File: config.mk
export PLATFORM = asap7
export DESIGN_NAME = sa_os_array
export DESIGN_NICKNAME = d
export VERILOG_FILES = /design/src/rtl/sa_os_array.sv
export SDC_FILE = /design/constraint.sdc
export NUM_CORES = 2
export LEC_CHECK = 0
export ABC_AREA = 1
export BUFFER_PORTS_ARGS = -buffer_cell BUFx2_ASAP7_75t_R
export CAP_MARGIN = 20
export CORE_UTILIZATION = 35
export CORNER = BC
export CTS_CLUSTER_SIZE = 14
export DETAILED_ROUTE_END_ITERATION = 7
export PLACE_DENSITY_LB_ADDON = 0.15
export SLEW_MARGIN = 40
export SYNTH_ARGS = -nofsm -noshare
export SYNTH_HDL_FRONTEND = slang
export SYNTH_SLANG_ARGS = --single-unit
File: constraint.sdc
# times in ps, capacitances in fF
create_clock -name clk -period 1085 [get_ports clk]
set_input_delay 162.75 -clock clk [delete_from_list [all_inputs] [get_ports clk]]
set_output_delay 162.75 -clock clk [all_outputs]
set_load 2 [all_outputs]
File: src/rtl/sa_os_array.sv
// sa_os_array: output-stationary N x N systolic matrix multiplier, C = A x B.
//
// A is N x K and B is K x N; K is taken from k_len when a job starts.
// One operand beat (column k of A, row k of B) is accepted per valid/ready
// handshake. Row i of A and column j of B are skewed on entry so that pair k
// meets in PE(i,j) exactly i+j cycles after it was injected. Each PE keeps its
// own accumulator, which drives c_flat directly.
//
// Optional build macro: SA_SAT_EN
//   defined   - accumulators saturate at 2^AW-1, sticky ovf flag
//   undefined - accumulators wrap modulo 2^AW, ovf tied low
//
// Ports:
//   clk, rst     clock, synchronous active-high reset
//   start        job request, sampled in IDLE only
//   k_len        inner dimension K, latched with an accepted start
//   in_valid     operand beat valid
//   in_ready     operand beat accepted when in_valid & in_ready (LOAD only)
//   a_vec        column k of A, row i at a_vec[i*DW +: DW]
//   b_vec        row k of B, column j at b_vec[j*DW +: DW]
//   busy         job in progress (state != IDLE)
//   done         one-cycle pulse, c_flat valid from this cycle
//   c_flat       C[i][j] at c_flat[(i*N+j)*AW +: AW]
//   ovf          sticky saturation flag (SA_SAT_EN builds only)
//
// state  | meaning
// -------+---------------------------------------------------------------
// IDLE   | waiting for start; c_flat holds the previous result
// LOAD   | accepting operand beats until k_len beats have been taken
// FLUSH  | 2N-1 cycles of zero injection to drain the skewed wavefront
// DONE   | one-cycle done pulse, result stable

module sa_os_array #(
    parameter int N  = 4,
    parameter int DW = 8,
    parameter int AW = 24,
    parameter int KW = 16
) (
    input  logic                clk,
    input  logic                rst,
    input  logic                start,
    input  logic [KW-1:0]       k_len,
    input  logic                in_valid,
    output logic                in_ready,
    input  logic [N*DW-1:0]     a_vec,
    input  logic [N*DW-1:0]     b_vec,
    output logic                busy,
    output logic                done,
    output logic [N*N*AW-1:0]   c_flat,
    output logic                ovf
);

    typedef enum logic [1:0] {
        S_IDLE  = 2'd0,
        S_LOAD  = 2'd1,
        S_FLUSH = 2'd2,
        S_DONE  = 2'd3
    } state_t;

    // Flush down-counter is loaded with 2N-2 and exits on zero: 2N-1 cycles.
    localparam int            FW         = $clog2(2*N);
    localparam logic [FW-1:0] FLUSH_LAST = FW'(2*N-2);

    state_t          state_q;
    state_t          state_d;
    logic [KW-1:0]   k_q;
    logic [KW-1:0]   cnt_q;
    logic [FW-1:0]   fcnt_q;

    logic            start_acc;
    logic            beat_acc;
    logic            last_beat;
    logic            flush_end;
    logic            acc_en;

    logic [N*DW-1:0] inj_a;
    logic [N*DW-1:0] inj_b;

    // Operand fabric: a flows east along rows, b flows south along columns.
    logic [DW-1:0]   a_in [N][N];
    logic [DW-1:0]   b_in [N][N];

    assign start_acc = (state_q == S_IDLE) && start;
    assign beat_acc  = (state_q == S_LOAD) && in_valid;
    assign last_beat = beat_acc && (cnt_q == k_q - KW'(1));
    assign flush_end = (state_q == S_FLUSH) && (fcnt_q == '0);
    assign acc_en    = (state_q == S_LOAD) || (state_q == S_FLUSH);

    // Bubbles and the flush phase feed zeros, which accumulate harmlessly.
    assign inj_a = beat_acc ? a_vec : '0;
    assign inj_b = beat_acc ? b_vec : '0;

    // ------------------------------------------------------------------
    // Control FSM
    // ------------------------------------------------------------------
    always_ff @(posedge clk) begin
        if (rst) begin
            state_q <= S_IDLE;
        end else begin
            state_q <= state_d;
        end
    end

    always_comb begin
        state_d = state_q;
        case (state_q)
            S_IDLE: begin
                if (start) begin
                    state_d = (k_len == '0) ? S_DONE : S_LOAD;
                end
            end
            S_LOAD: begin
                if (last_beat) begin
                    state_d = S_FLUSH;
                end
            end
            S_FLUSH: begin
                if (flush_end) begin
                    state_d = S_DONE;
                end
            end
            S_DONE: begin
                state_d = S_IDLE;
            end
            default: begin
                state_d = S_IDLE;
            end
        endcase
    end

    always_comb begin
        in_ready = 1'b0;
        busy     = 1'b1;
        done     = 1'b0;
        case (state_q)
            S_IDLE:  busy     = 1'b0;
            S_LOAD:  in_ready = 1'b1;
            S_FLUSH: in_ready = 1'b0;
            S_DONE:  done     = 1'b1;
            default: busy     = 1'b0;
        endcase
    end

    // Beat counter, latched K and flush timer.
    always_ff @(posedge clk) begin
        if (rst) begin
            k_q    <= '0;
            cnt_q  <= '0;
            fcnt_q <= '0;
        end else begin
            if (start_acc) begin
                k_q   <= k_len;
                cnt_q <= '0;
            end else if (beat_acc) begin
                cnt_q <= cnt_q + KW'(1);
            end

            if (last_beat) begin
                fcnt_q <= FLUSH_LAST;
            end else if ((state_q == S_FLUSH) && (fcnt_q != '0)) begin
                fcnt_q <= fcnt_q - FW'(1);
            end
        end
    end

    // ------------------------------------------------------------------
    // Input skew: row i of A delayed i cycles, column j of B delayed j.
    // ------------------------------------------------------------------
    for (genvar gi = 0; gi < N; gi++) begin : g_row_skew
        if (gi == 0) begin : g_nodly
            assign a_in[0][0] = inj_a[DW-1:0];
        end else begin : g_dly
            logic [DW-1:0] sr_q [gi];

            always_ff @(posedge clk) begin
                if (rst) begin
                    for (int d = 0; d < gi; d++) begin
                        sr_q[d] <= '0;
                    end
                end else begin
                    sr_q[0] <= inj_a[gi*DW +: DW];
                    for (int d = 1; d < gi; d++) begin
                        sr_q[d] <= sr_q[d-1];
                    end
                end
            end

            assign a_in[gi][0] = sr_q[gi-1];
        end
    end

    for (genvar gj = 0; gj < N; gj++) begin : g_col_skew
        if (gj == 0) begin : g_nodly
            assign b_in[0][0] = inj_b[DW-1:0];
        end else begin : g_dly
            logic [DW-1:0] sr_q [gj];

            always_ff @(posedge clk) begin
                if (rst) begin
                    for (int d = 0; d < gj; d++) begin
                        sr_q[d] <= '0;
                    end
                end else begin
                    sr_q[0] <= inj_b[gj*DW +: DW];
                    for (int d = 1; d < gj; d++) begin
                        sr_q[d] <= sr_q[d-1];
                    end
                end
            end

            assign b_in[0][gj] = sr_q[gj-1];
        end
    end

    // ------------------------------------------------------------------
    // PE grid
    // ------------------------------------------------------------------
`ifdef SA_SAT_EN
    logic [N*N-1:0] sat_hit;
`endif

    for (genvar gi = 0; gi < N; gi++) begin : g_pe_row
        for (genvar gj = 0; gj < N; gj++) begin : g_pe
            logic [2*DW-1:0] prod;
            logic [AW-1:0]   acc_q;
            logic [AW-1:0]   acc_d;

            assign prod = {{DW{1'b0}}, a_in[gi][gj]} * {{DW{1'b0}}, b_in[gi][gj]};

`ifdef SA_SAT_EN
            logic [AW:0] sum;
            assign sum   = {1'b0, acc_q} + (AW+1)'(prod);
            assign acc_d = sum[AW] ? {AW{1'b1}} : sum[AW-1:0];
            assign sat_hit[gi*N+gj] = acc_en && sum[AW];
`else
            assign acc_d = acc_q + AW'(prod);
`endif

            always_ff @(posedge clk) begin
                if (rst) begin
                    acc_q <= '0;
                end else if (start_acc) begin
                    acc_q <= '0;
                end else if (acc_en) begin
                    acc_q <= acc_d;
                end
            end

            assign c_flat[(gi*N+gj)*AW +: AW] = acc_q;

            // The last column and last row have no neighbour to feed.
            if (gj < N-1) begin : g_east
                logic [DW-1:0] a_q;
                always_ff @(posedge clk) begin
                    if (rst) begin
                        a_q <= '0;
                    end else begin
                        a_q <= a_in[gi][gj];
                    end
                end
                assign a_in[gi][gj+1] = a_q;
            end

            if (gi < N-1) begin : g_south
                logic [DW-1:0] b_q;
                always_ff @(posedge clk) begin
                    if (rst) begin
                        b_q <= '0;
                    end else begin
                        b_q <= b_in[gi][gj];
                    end
                end
                assign b_in[gi+1][gj] = b_q;
            end
        end
    end

`ifdef SA_SAT_EN
    logic ovf_q;

    always_ff @(posedge clk) begin
        if (rst) begin
            ovf_q <= 1'b0;
        end else if (start_acc) begin
            ovf_q <= 1'b0;
        end else if (|sat_hit) begin
            ovf_q <= 1'b1;
        end
    end

    assign ovf = ovf_q;
`else
    assign ovf = 1'b0;
`endif

endmodule

File: asap7_excerpts/config.mk
# Excerpt of asap7/config.mk
# A value set with ?= is a default, which the design's own settings replace.
export DONT_USE_CELLS          = *x1p*_ASAP7* *xp*_ASAP7*
export DONT_USE_CELLS          += SDF* ICG*
export PLACE_DENSITY ?= 0.60
export MIN_ROUTING_LAYER       ?= M2
export MIN_CLK_ROUTING_LAYER   ?= M4
export MAX_ROUTING_LAYER       ?= M7
File: asap7_excerpts/tech.lef
# Excerpt of asap7/lef/asap7_tech_1x_201209.lef
LAYER M1
  TYPE ROUTING ;
  DIRECTION VERTICAL ;
  PITCH 0.036 ;
  WIDTH 0.018 ;
END M1
LAYER M2
  TYPE ROUTING ;
  DIRECTION HORIZONTAL ;
  WIDTH 0.018 ;
  PITCH 0.045 0.036 ;
END M2
LAYER M3
  TYPE ROUTING ;
  DIRECTION VERTICAL ;
  PITCH 0.036 ;
  WIDTH 0.018 ;
END M3
LAYER M4
  TYPE ROUTING ;
  DIRECTION HORIZONTAL ;
  PITCH 0.048 ;
  WIDTH 0.024 ;
END M4
LAYER M5
  TYPE ROUTING ;
  DIRECTION VERTICAL ;
  PITCH 0.048 ;
  WIDTH 0.024 ;
END M5
LAYER M6
  TYPE ROUTING ;
  DIRECTION HORIZONTAL ;
  PITCH 0.064 ;
  WIDTH 0.032 ;
END M6
LAYER M7
  TYPE ROUTING ;
  DIRECTION VERTICAL ;
  PITCH 0.064 ;
  WIDTH 0.032 ;
  TYPE ROUTING ;
  DIRECTION VERTICAL ;
END M7
# Excerpt of asap7/lef/asap7sc7p5t_28_R_1x_220121a.lef
SITE asap7sc7p5t
  CLASS CORE ;
  SIZE 0.054 BY 0.270 ;
END asap7sc7p5t
File: asap7_excerpts/setRC.tcl
# Excerpt of asap7/setRC.tcl
# Resistance in kohm and capacitance in fF, per um of wire. Final timing uses extracted values instead.
set_layer_rc -layer M2 -resistance 4.62311E-02 -capacitance 1.84542E-01
set_layer_rc -layer M3 -resistance 3.63251E-02 -capacitance 1.53955E-01
set_layer_rc -layer M4 -resistance 2.03083E-02 -capacitance 1.89434E-01
set_layer_rc -layer M5 -resistance 1.93005E-02 -capacitance 1.71593E-01
set_layer_rc -layer M6 -resistance 1.18619E-02 -capacitance 1.76146E-01
set_layer_rc -layer M7 -resistance 1.25311E-02 -capacitance 1.47030E-01
set_wire_rc -signal -resistance 3.23151E-02 -capacitance 1.73323E-01
set_wire_rc -clock -resistance 5.13971E-02 -capacitance 1.44549E-01
File: asap7_excerpts/cells.lib
/* Excerpt of the cell library that the flow read, with its values unchanged. It holds, for a
   selection of cell families, the type with the most instances after synthesis. Some cells of the
   worst setup path after synthesis are included. Some of that path's arcs have their delay table,
   with only the index points near the path's slews and loads. Of an arc's conditions, only those
   that set its delay on the path are kept. All files have the units and conditions of the first.
   Other cells, attributes and tables are omitted. */
/* asap7/lib/NLDM/asap7sc7p5t_AO_RVT_FF_nldm_211120.lib.gz */
library (asap7sc7p5t_AO_RVT_FF_nldm_211120) {
  delay_model : table_lookup;
  capacitive_load_unit (1,ff);
  leakage_power_unit : "1pW";
  time_unit : "1ps";
  voltage_unit : "1V";
  nom_temperature : 0;
  nom_voltage : 0.77;
  operating_conditions (PVT_0P77V_0C) {
    process : 1;
    temperature : 0;
    voltage : 0.77;
  }
  lu_table_template (delay_template_7x7_x1) {
    variable_1 : input_net_transition;
    variable_2 : total_output_net_capacitance;
  }
  cell (AO22x1_ASAP7_75t_R) {
    area : 0.13122;
    pin (Y) {
      direction : output;
      function : "(A1 * A2) + (B1 * B2)";
      timing () {
        related_pin : "B1";
        timing_sense : positive_unate;
        timing_type : combinational;
        when : "(!A1 * A2 * B2)";
        cell_fall (delay_template_7x7_x1) {
          index_1 ("5, 10");
          index_2 ("1.44, 2.88");
          values ( \
            "20.2715, 24.2617", \
            "21.6672, 25.6709" \
          );
        }
      }
    }
    pin (A1) {
      direction : input;
      capacitance : 0.415121;
    }
    pin (A2) {
      direction : input;
      capacitance : 0.451093;
    }
    pin (B1) {
      direction : input;
      capacitance : 0.439486;
    }
    pin (B2) {
      direction : input;
      capacitance : 0.466129;
    }
  }
}
/* asap7/lib/NLDM/asap7sc7p5t_INVBUF_RVT_FF_nldm_220122.lib.gz */
library (asap7sc7p5t_INVBUF_RVT_FF_nldm_211120) {
  cell (INVx1_ASAP7_75t_R) {
    area : 0.04374;
    leakage_power () {
      value : 32.6162;
    }
    pin (Y) {
      direction : output;
      function : "!A";
    }
    pin (A) {
      direction : input;
      capacitance : 0.683716;
    }
  }
}
/* asap7/lib/NLDM/asap7sc7p5t_SIMPLE_RVT_FF_nldm_211120.lib.gz */
library (asap7sc7p5t_SIMPLE_RVT_FF_nldm_250407) {
  lu_table_template (delay_template_7x7) {
    variable_1 : input_net_transition;
    variable_2 : total_output_net_capacitance;
  }
  cell (AND3x4_ASAP7_75t_R) {
    area : 0.20412;
    pin (Y) {
      direction : output;
      function : "(A * B * C)";
      timing () {
        related_pin : "C";
        timing_sense : positive_unate;
        timing_type : combinational;
        cell_rise (delay_template_7x7) {
          index_1 ("5, 10");
          index_2 ("2.88, 5.76, 11.52");
          values ( \
            "20.7938, 23.747, 28.6448", \
            "21.6579, 24.6117, 29.5085" \
          );
        }
      }
    }
    pin (A) {
      direction : input;
      capacitance : 1.08526;
    }
    pin (B) {
      direction : input;
      capacitance : 1.04071;
    }
    pin (C) {
      direction : input;
      capacitance : 1.07619;
    }
  }
  cell (FAx1_ASAP7_75t_R) {
    area : 0.20412;
    cell_leakage_power : 145.43;
    leakage_power () {
      value : 145.43;
    }
    pin (CON) {
      direction : output;
      function : "(!A * !B) + (!A * !CI) + (!B * !CI)";
    }
    pin (SN) {
      direction : output;
      function : "(A * B * !CI) + (A * !B * CI) + (!A * B * CI) + (!A * !B * !CI)";
      timing () {
        related_pin : "B";
        timing_sense : positive_unate;
        timing_type : combinational;
        when : "(!A * CI)";
        cell_fall (delay_template_7x7) {
          index_1 ("40, 80");
          index_2 ("1.44, 2.88");
          values ( \
            "45.5019, 63.7409", \
            "55.1111, 75.2914" \
          );
        }
      }
      timing () {
        related_pin : "B";
        timing_sense : non_unate;
        timing_type : combinational;
        cell_fall (delay_template_7x7) {
          index_1 ("40, 80, 160");
          index_2 ("1.44, 2.88");
          values ( \
            "45.5019, 63.7409", \
            "55.1111, 75.2914", \
            "68.6726, 92.3052" \
          );
        }
      }
    }
    pin (A) {
      direction : input;
      capacitance : 2.04328;
    }
    pin (B) {
      direction : input;
      capacitance : 2.24198;
    }
    pin (CI) {
      direction : input;
      capacitance : 1.65129;
    }
  }
  cell (NAND2x1_ASAP7_75t_R) {
    area : 0.08748;
    pin (Y) {
      direction : output;
      function : "(!A) + (!B)";
      timing () {
        related_pin : "B";
        timing_sense : negative_unate;
        timing_type : combinational;
        cell_rise (delay_template_7x7) {
          index_1 ("10, 20, 40");
          index_2 ("0.72, 1.44");
          values ( \
            "7.80387, 9.91639", \
            "10.0462, 12.84", \
            "13.3297, 16.99" \
          );
        }
      }
    }
    pin (A) {
      direction : input;
      capacitance : 1.07898;
    }
    pin (B) {
      direction : input;
      capacitance : 1.08055;
    }
  }
  cell (NOR2x1_ASAP7_75t_R) {
    area : 0.08748;
    cell_leakage_power : 45.8729;
    leakage_power () {
      value : 45.8729;
    }
    pin (Y) {
      direction : output;
      function : "(!A * !B)";
    }
    pin (A) {
      direction : input;
      capacitance : 1.08944;
    }
    pin (B) {
      direction : input;
      capacitance : 1.10419;
    }
  }
  cell (XOR2x2_ASAP7_75t_R) {
    area : 0.16038;
    cell_leakage_power : 157.72;
    leakage_power () {
      value : 157.72;
    }
    pin (Y) {
      direction : output;
      function : "(A * !B) + (!A * B)";
    }
    pin (A) {
      direction : input;
      capacitance : 0.995826;
    }
    pin (B) {
      direction : input;
      capacitance : 1.08174;
    }
  }
}
/* asap7/lib/NLDM/asap7sc7p5t_SEQ_RVT_FF_nldm_220123.lib */
library (asap7sc7p5t_SEQ_RVT_FF_nldm_220123) {
  cell (DFFHQNx1_ASAP7_75t_R) {
    area : 0.2916;
    leakage_power () {
      value : 150.698;
    }
    pin (QN) {
      direction : output;
      function : "IQN";
    }
    pin (CLK) {
      direction : input;
      capacitance : 0.52201;
    }
    pin (D) {
      direction : input;
      capacitance : 0.62135;
    }
    ff (IQN,IQNN) {
      clocked_on : "CLK";
      next_state : "!D";
    }
  }
}
### Word-level counts from Yosys, hierarchy flattened

Memories as Yosys holds them, arrays and structs flattened.
Index checks and enable logic that the tools add are counted.

* logic and storage cells: 148
* register bits: 613
* memory bits (writable): 96
* input bits: 84
* output and inout port bits: 388
* memories kept: 6

* add/subtract/negate cells: 19
* equal/unequal tests: 7
* reductions and logical operators: 16
* $mul: 16
* bitwise logic cells: 10
* multiplexer cells: 29

Memories
* g_col_skew[3].g_dly.sr_q: words 3, bits a word 8, rd ports 3, clocked after Yosys merged registers in 0, wr ports 3, RTL line 196 `logic [DW-1:0] sr_q [gj];`
* g_row_skew[3].g_dly.sr_q: words 3, bits a word 8, rd ports 3, clocked after Yosys merged registers in 0, wr ports 3, RTL line 173 `logic [DW-1:0] sr_q [gi];`
* g_col_skew[2].g_dly.sr_q: words 2, bits a word 8, rd ports 2, clocked after Yosys merged registers in 0, wr ports 2, RTL line 196
* g_row_skew[2].g_dly.sr_q: words 2, bits a word 8, rd ports 2, clocked after Yosys merged registers in 0, wr ports 2, RTL line 173
* g_col_skew[1].g_dly.sr_q: words 1, bits a word 8, rd ports 1, clocked after Yosys merged registers in 0, wr ports 1, RTL line 196
* g_row_skew[1].g_dly.sr_q: words 1, bits a word 8, rd ports 1, clocked after Yosys merged registers in 0, wr ports 1, RTL line 173

Operators with widths (number)
* $add 24x16->24: 16
* $mul 8x8->16: 16
* $mux 8: 12
* $mux 32: 2
* $add 16x1->16 const B: 1
* $eq 16x16->1: 1
* $logic_not 16->1: 1
* $reduce_or 8->1: 2
* $sub 16x1->16 const B: 1
* $or 1x1->1: 10
* $mux 1: 8
* $mux 2: 4
* $pmux 2 s4: 1
* $mux 3: 2
* $ne 2x2->1 const B: 3
* $logic_and 1x1->1: 5
* $eq 2x2->1 const B: 2
* $reduce_or 2->1: 2
* $logic_not 3->1: 1
* $reduce_and 3->1: 1
* $reduce_bool 3->1: 1
* $sub 3x1->3 const B: 1
* $eq 2x1->1 const B: 1
* $logic_not 2->1: 1
* 2 further kinds: 2

### Depth between registers and ports, before layout

* depth in word-level cells: 5
* gate-level depth with buffers: 28
* mapped depth without buffers: 27

### Least setup slack after synthesis

No wires, ideal clock.

* path type: in2reg
* start: input port in_valid
* end: register g_pe_row[0].g_pe[0].acc_q[20]
* library setup time: 15.2 ps
* required time: 1069.8 ps
* slack: 420.4 ps
* cell stages on the path: 20
* arrival: 649.4 ps
* path buffers: 2
* path through: AND3x4 -> BUFx2 -> BUFx2 -> AND3x1 -> FAx1 -> INVx1 -> FAx1 -> FAx1 -> FAx1 -> XOR2x2 -> NAND2x1 -> AO22x1 -> INVx1 -> AOI21x1 -> OAI21x1 -> AOI21x1 -> AOI21x1 -> NAND2x1 -> NAND2x1 -> AND3x2

* cells in the longest elaborated chain, start to end: 4
* elaborated cells on any way between the ends: 5
* those cells by class: add/sub (1); mul (1); mux (2); reduce/logical (1)

Ends and longest elaborated chain
* start, declared: RTL line 43 `input logic in_valid,`
* $logic_and 1x1->1 (*): RTL line 84 `assign beat_acc = (state_q == S_LOAD) && in_valid;`
* $mux 32 (on tied branches): RTL line 90, 91
* $mul 8x8->16 (*): RTL line 228 `assign prod = {{DW{1'b0}}, a_in[gi][gj]} * {{DW{1'b0}}, b_in[gi][gj]};`
* $add 24x16->24 (*): RTL line 236 `assign acc_d = acc_q + AW'(prod);`
* end signal, assigned: RTL line 241 `acc_q <= '0;`
* end signal, assigned: RTL line 243 `acc_q <= '0;`
* end signal, assigned: RTL line 245 `acc_q <= acc_d;`
* end, declared: RTL line 225 `logic [AW-1:0] acc_q;`

Mark *: on every way between the ends. The rest lies on a longest branch, timed or not.
A chain may end at the register's enable or synchronous reset.

### Final worst setup path

Ends and elaborated chain as after synthesis.

### Cells and area after synthesis, for the excerpt's cell types

Cells by type
* INVx1: number 1720, area of all instances 75.233 sq um
* NOR2x1: number 1300, area of all instances 113.724 sq um
* FAx1: number 755, area of all instances 154.111 sq um
* DFFHQNx1: number 709, area of all instances 206.744 sq um
* XOR2x2: number 664, area of all instances 106.492 sq um
* NAND2x1: number 559, area of all instances 48.901 sq um
* AO22x1: number 8, area of all instances 1.050 sq um
* AND3x4: number 3, area of all instances 0.612 sq um
* types not in the excerpt (38): number 2536, area of all instances 254.625 sq um
* total: number 8254, area of all instances 961.493 sq um

### Worst setup path after synthesis, arc by arc

No wires, ideal clock.

* path type: in2reg
* arrival at the input port: 162.8 ps

Arc by arc
* AND3x4: timing arc C to Y, transitions rise to rise, input transition 0.0 ps, load 5.14 fF, arc delay 22.2 ps, output arrival 185.0 ps
* BUFx2: timing arc A to Y, transitions rise to rise, input transition 14.6 ps, load 5.75 fF, arc delay 22.0 ps, output arrival 207.0 ps
* BUFx2: timing arc A to Y, transitions rise to rise, input transition 20.0 ps, load 6.52 fF, arc delay 24.5 ps, output arrival 231.5 ps
* AND3x1: timing arc A to Y, transitions rise to rise, input transition 22.4 ps, load 2.24 fF, arc delay 25.3 ps, output arrival 256.9 ps
* FAx1: timing arc B to CON, transitions rise to fall, input transition 18.0 ps, load 2.02 fF, arc delay 21.4 ps, output arrival 278.2 ps
* FAx1: timing arc CON to SN, transitions fall to rise, input transition 30.2 ps, load 0.68 fF, arc delay 14.6 ps, output arrival 292.8 ps
* INVx1: timing arc A to Y, transitions rise to fall, input transition 25.8 ps, load 2.04 fF, arc delay 12.9 ps, output arrival 305.7 ps
* FAx1: timing arc A to SN, transitions fall to rise, input transition 15.9 ps, load 2.24 fF, arc delay 46.3 ps, output arrival 352.1 ps
* FAx1: timing arc B to SN, transitions rise to fall, input transition 50.8 ps, load 2.24 fF, arc delay 58.5 ps, output arrival 410.6 ps
* FAx1: timing arc B to SN, transitions fall to fall, input transition 43.7 ps, load 2.83 fF, arc delay 64.1 ps, output arrival 474.7 ps
* XOR2x2: timing arc B to Y, transitions fall to rise, input transition 48.9 ps, load 3.36 fF, arc delay 37.6 ps, output arrival 512.3 ps
* NAND2x1: timing arc A to Y, transitions rise to fall, input transition 15.4 ps, load 0.43 fF, arc delay 6.4 ps, output arrival 518.7 ps
* AO22x1: timing arc B1 to Y, transitions fall to fall, input transition 7.3 ps, load 1.68 fF, arc delay 21.6 ps, output arrival 540.3 ps
* INVx1: timing arc A to Y, transitions fall to rise, input transition 13.2 ps, load 1.09 fF, arc delay 8.5 ps, output arrival 548.8 ps
* AOI21x1: timing arc A2 to Y, transitions rise to fall, input transition 10.3 ps, load 2.07 fF, arc delay 9.9 ps, output arrival 558.6 ps
* OAI21x1: timing arc A2 to Y, transitions fall to rise, input transition 14.2 ps, load 2.24 fF, arc delay 13.7 ps, output arrival 572.3 ps
* AOI21x1: timing arc A1 to Y, transitions rise to fall, input transition 19.6 ps, load 2.01 fF, arc delay 12.9 ps, output arrival 585.3 ps
* AOI21x1: timing arc A2 to Y, transitions fall to rise, input transition 16.4 ps, load 5.32 fF, arc delay 22.1 ps, output arrival 607.4 ps
* NAND2x1: timing arc B to Y, transitions rise to fall, input transition 36.3 ps, load 1.66 fF, arc delay 12.6 ps, output arrival 620.0 ps
* NAND2x1: timing arc B to Y, transitions fall to rise, input transition 16.6 ps, load 0.65 fF, arc delay 9.0 ps, output arrival 629.0 ps
* AND3x2: timing arc A to Y, transitions rise to rise, input transition 13.4 ps, load 0.62 fF, arc delay 20.4 ps, output arrival 649.4 ps

* arrival: 649.4 ps
* required time: 1069.8 ps
* slack: 420.4 ps

==> results.sh <==
export IMPL_numPortBuffers=470
export IMPL_place_area_sq_um=985
export IMPL_cts_buffers=57
export IMPL_p_leak_nw=700
export IMPL_startpoint_type="input port"
export IMPL_crit_start="in_valid"
export IMPL_synth_cell_types=46
export IMPL_setup_worst_path_end="g_pe_row[0].g_pe[0].acc_q[20]$_SDFFE_PP0P_"
export IMPL_period_minus_slack_ps=650
export IMPL_ant_nets=0
export IMPL_regToRegSetupSlack_ps=458
export IMPL_reg2regPathDepth=19
export IMPL_core_sq_mm=0.00273
export IMPL_finalSetupViolCount=0
export IMPL_p_seq_share_pct=36.8
export IMPL_post_synth_top_area_cell="DFFHQNx1"
export IMPL_crit_type="input port to flop"
export IMPL_yosysSeqAreaShare_pct=21.5
export IMPL_end_kind="flop"
export IMPL_start_util_pct=35.2
export IMPL_relSlewSlack_pct=38.8
export IMPL_die_x_um=54.4
export IMPL_yosys_warnings=3
export IMPL_rows=193
export IMPL_postCtsSetupBuffers=0
export IMPL_fin_hold_ws_ps=28.0
export IMPL_wl_m3_um=11400
export IMPL_comb_power_share_pct=27.3
export IMPL_cts_resized=0
export IMPL_clockBufferDepth=3
export IMPL_nFillCells=13700
export IMPL_syn_avg_cell_area_sq_um=0.116
export IMPL_synthArstFlopShare_pct=0
export IMPL_cts_root_buf="BUFx16f"
export IMPL_grt_remaining_overflow=0
export IMPL_num_antenna_cells=0
export IMPL_hold_buffers=0
export IMPL_rsz0062_at_grt="false"
export IMPL_viasPerCell=6.83
export IMPL_worst_slew_pin_slew_ps=196
export IMPL_placedCellCount=8929
export IMPL_synth_cells=8254
export IMPL_track_usage_pct=9.36
export IMPL_grt_pass1_wl_um=34800
export IMPL_cp_required_ps=1152
export IMPL_stdcell_area_sq_mm=0.00101
export IMPL_p_switching_mw=0.918
export IMPL_area_sequential_sq_um=207
export IMPL_wl_m2_um=9430
export IMPL_clock_sinks=709
export IMPL_layout_cells_non_filler=9003
export IMPL_routabilityCongestion=0.583
export IMPL_status="finished clean"
export IMPL_power_frac_clock_pct=35.9
export IMPL_multi_input_area_sq_um=648
export IMPL_final_setup_tns_ps=0
export IMPL_swShare_pct=29.7
export IMPL_wirelength_um=23200
export IMPL_slew_violations=0
export IMPL_ir_drop_uv=2550
export IMPL_nNetsFinal=9254
export IMPL_hold_viol_final=0
export IMPL_fmax_mhz=1540
export IMPL_dr_total_vias=61500
export IMPL_drcViolationCount=0
export IMPL_synthTopCellsByArea="DFFHQNx1 (22%), FAx1 (16%), NOR2x1 (12%)"
export IMPL_cp_arrival_ps=717
export IMPL_die_y_um=54.4
export IMPL_p_int_mw=2.17
export IMPL_die_area_sq_mm=0.00296
export IMPL_synth_top_area_share_pct=21.5
export IMPL_hold_class="flop to flop"
export IMPL_synth_seq_cells=709
export IMPL_drt_iter0_drc=997
export IMPL_fin_skew_ps=12.5
export IMPL_path_clk_slew_ps=11
export IMPL_synth_flop_cell="DFFHQNx1"
export IMPL_wl_per_cell_um=2.57
export IMPL_grt_max_degree=87
export IMPL_min_period_over_period_pct=59.9
export IMPL_r2r_end="g_pe_row[0].g_pe[0].acc_q[20]$_SDFFE_PP0P_"
export IMPL_final_common_cell="INVx1"
export IMPL_maxCapViolCount=0
export IMPL_timing_rr_start="state_q[0]$_SDFFE_PP0P_"
export IMPL_wl_m4_um=1830
export IMPL_io_pins=472
export IMPL_p_per_area_mw_per_mm2=3050
export IMPL_syn_cell_area_sq_um=961
export IMPL_critPathMaxFanout=63
export IMPL_layout_common_cells="INVx1 (1717), NOR2x1 (1298), FAx1 (755)"
export IMPL_power_mw=3.09
export IMPL_drive_gt1_share_pct=29.3
export IMPL_syn2layout_area_growth_pct=5.43
export IMPL_htreeDepth=2
export IMPL_place_hpwl_um=19000
export IMPL_first_global_vias=59600
export IMPL_cts_tree="done"
export IMPL_clk_latency_ps=83
export IMPL_drt_pre_antenna_iters=4
export IMPL_synth_nets=9093
-- final cells by class --
cell class	count	area share, %
Sequential cell	709	20.4
Clock buffer	63	2.49
Inverter	1735	7.52
Clock inverter	3	0.0791
Tap cell	581	1.67
Multi-Input combinational cell	5404	63.9
Tie cell	1	0.00431
Timing Repair Buffer	507	3.94
-- through the flow --
stage,worst slack (ps),util [%]
after global routing,416,37.1
after floorplan,420,-
after global placement,360,36.1
after detailed placement,352,36.1
after CTS,457,37.0
final,435,37.1
-- power groups by stage --
| stage | logic (mW) | clock network [mW] | registers [mW] |
|---|---|---|---|
| 3_5_place_dp | 0.843 | 0 | 1.17 |
| 6_report | 0.844 | 1.11 | 1.14 |
| 3_3_place_gp | 0.841 | 0 | 1.17 |
| 4_1_cts | 0.845 | 1.13 | 1.14 |
| 2_1_floorplan | 0.726 | 0 | 1.15 |
| 5_1_grt | 0.889 | 1.16 | 1.14 |
-- layer usage --
layer,track usage (%),vias to the layer above,share of wire (%)
M6,0,0,0.0086
M5,1.22,2,2.1
M3,19.5,2293,49
M1,-,23200,-
M4,2.78,366,7.9
M7,0,-,0
M2,22.0,35600,41
-- synthesized netlist by cell type (4+ instances only) --
library cell and n:
AOI22x1 10, OA22x2 4, AND4x1 11, BUFx3 25, OAI21x1 109, XOR2x2 664, OA211x2 25, NOR3x1 21
NAND3x1 18, AO22x1 8, XNOR2x2 129, OR5x1 6, MAJx2 52, AND3x2 8, OR2x2 73, FAx1 755
INVx2 14, BUFx4f 15, AO32x1 44, DFFHQNx1 709, BUFx6f 4, AOI211x1 8, OR4x1 8, AND2x2 325
AO221x1 5, AND3x1 221, NAND2x1 559, NAND2x2 10, INVx1 1720, BUFx2 360, AOI21x1 184, AO21x1 250
NOR2x1 1300, OA21x2 569, NOR2x2 11
-- critical path, stage by stage --
cell and delay (ps):
BUFx2 14, AND3x4 43, AND3x1 42, FAx1 37, INVx1 14, FAx1 51, FAx1 61, FAx1 72
XOR2x2 41, NAND2x1 7, AO22x1 22, INVx1 9, AOI21x1 11, OAI21x1 15, AOI21x1 14, AOI21x1 24
NAND2x1 14, NAND2x1 10, AND3x2 21
-- registers in the layout, indices dropped and copies added (netlist names) --
name	count
g_col_skew.g_dly.sr_q	48
g_pe_row.g_pe.g_east.a_q	96
cnt_q	16
g_row_skew.g_dly.sr_q	48
fcnt_q	3
g_pe_row.g_pe.acc_q	384
k_q	16
state_q	2
g_pe_row.g_pe.g_south.b_q	96
-- worst min-delay path by stage --
stage | startpoint | to | depth (start not counted)
floorplan | g_col_skew[2].g_dly.sr_q[0][7]$_SDFF_PP0_ | g_col_skew[2].g_dly.sr_q[0][15]$_SDFF_PP0_ | 1
global placement | g_col_skew[3].g_dly.sr_q[0][12]$_SDFF_PP0_ | g_col_skew[3].g_dly.sr_q[0][20]$_SDFF_PP0_ | 1
detailed placement | g_col_skew[3].g_dly.sr_q[0][7]$_SDFF_PP0_ | g_col_skew[3].g_dly.sr_q[0][15]$_SDFF_PP0_ | 1
CTS | g_col_skew[3].g_dly.sr_q[0][12]$_SDFF_PP0_ | g_col_skew[3].g_dly.sr_q[0][20]$_SDFF_PP0_ | 1
global route | g_col_skew[3].g_dly.sr_q[0][13]$_SDFF_PP0_ | g_col_skew[3].g_dly.sr_q[0][21]$_SDFF_PP0_ | 1
finish | g_col_skew[3].g_dly.sr_q[0][12]$_SDFF_PP0_ | g_col_skew[3].g_dly.sr_q[0][20]$_SDFF_PP0_ | 1
-- kinds of logic after synthesis --
logic type,synth area share (%)
fa+ha+maj,16.7
simple gates,24.0
flops,21.5
compound gates,13.3
buf+inv,11.1
other cells,0.00455
xor+xnor,13.3
(Power assumes the default switching activity.)
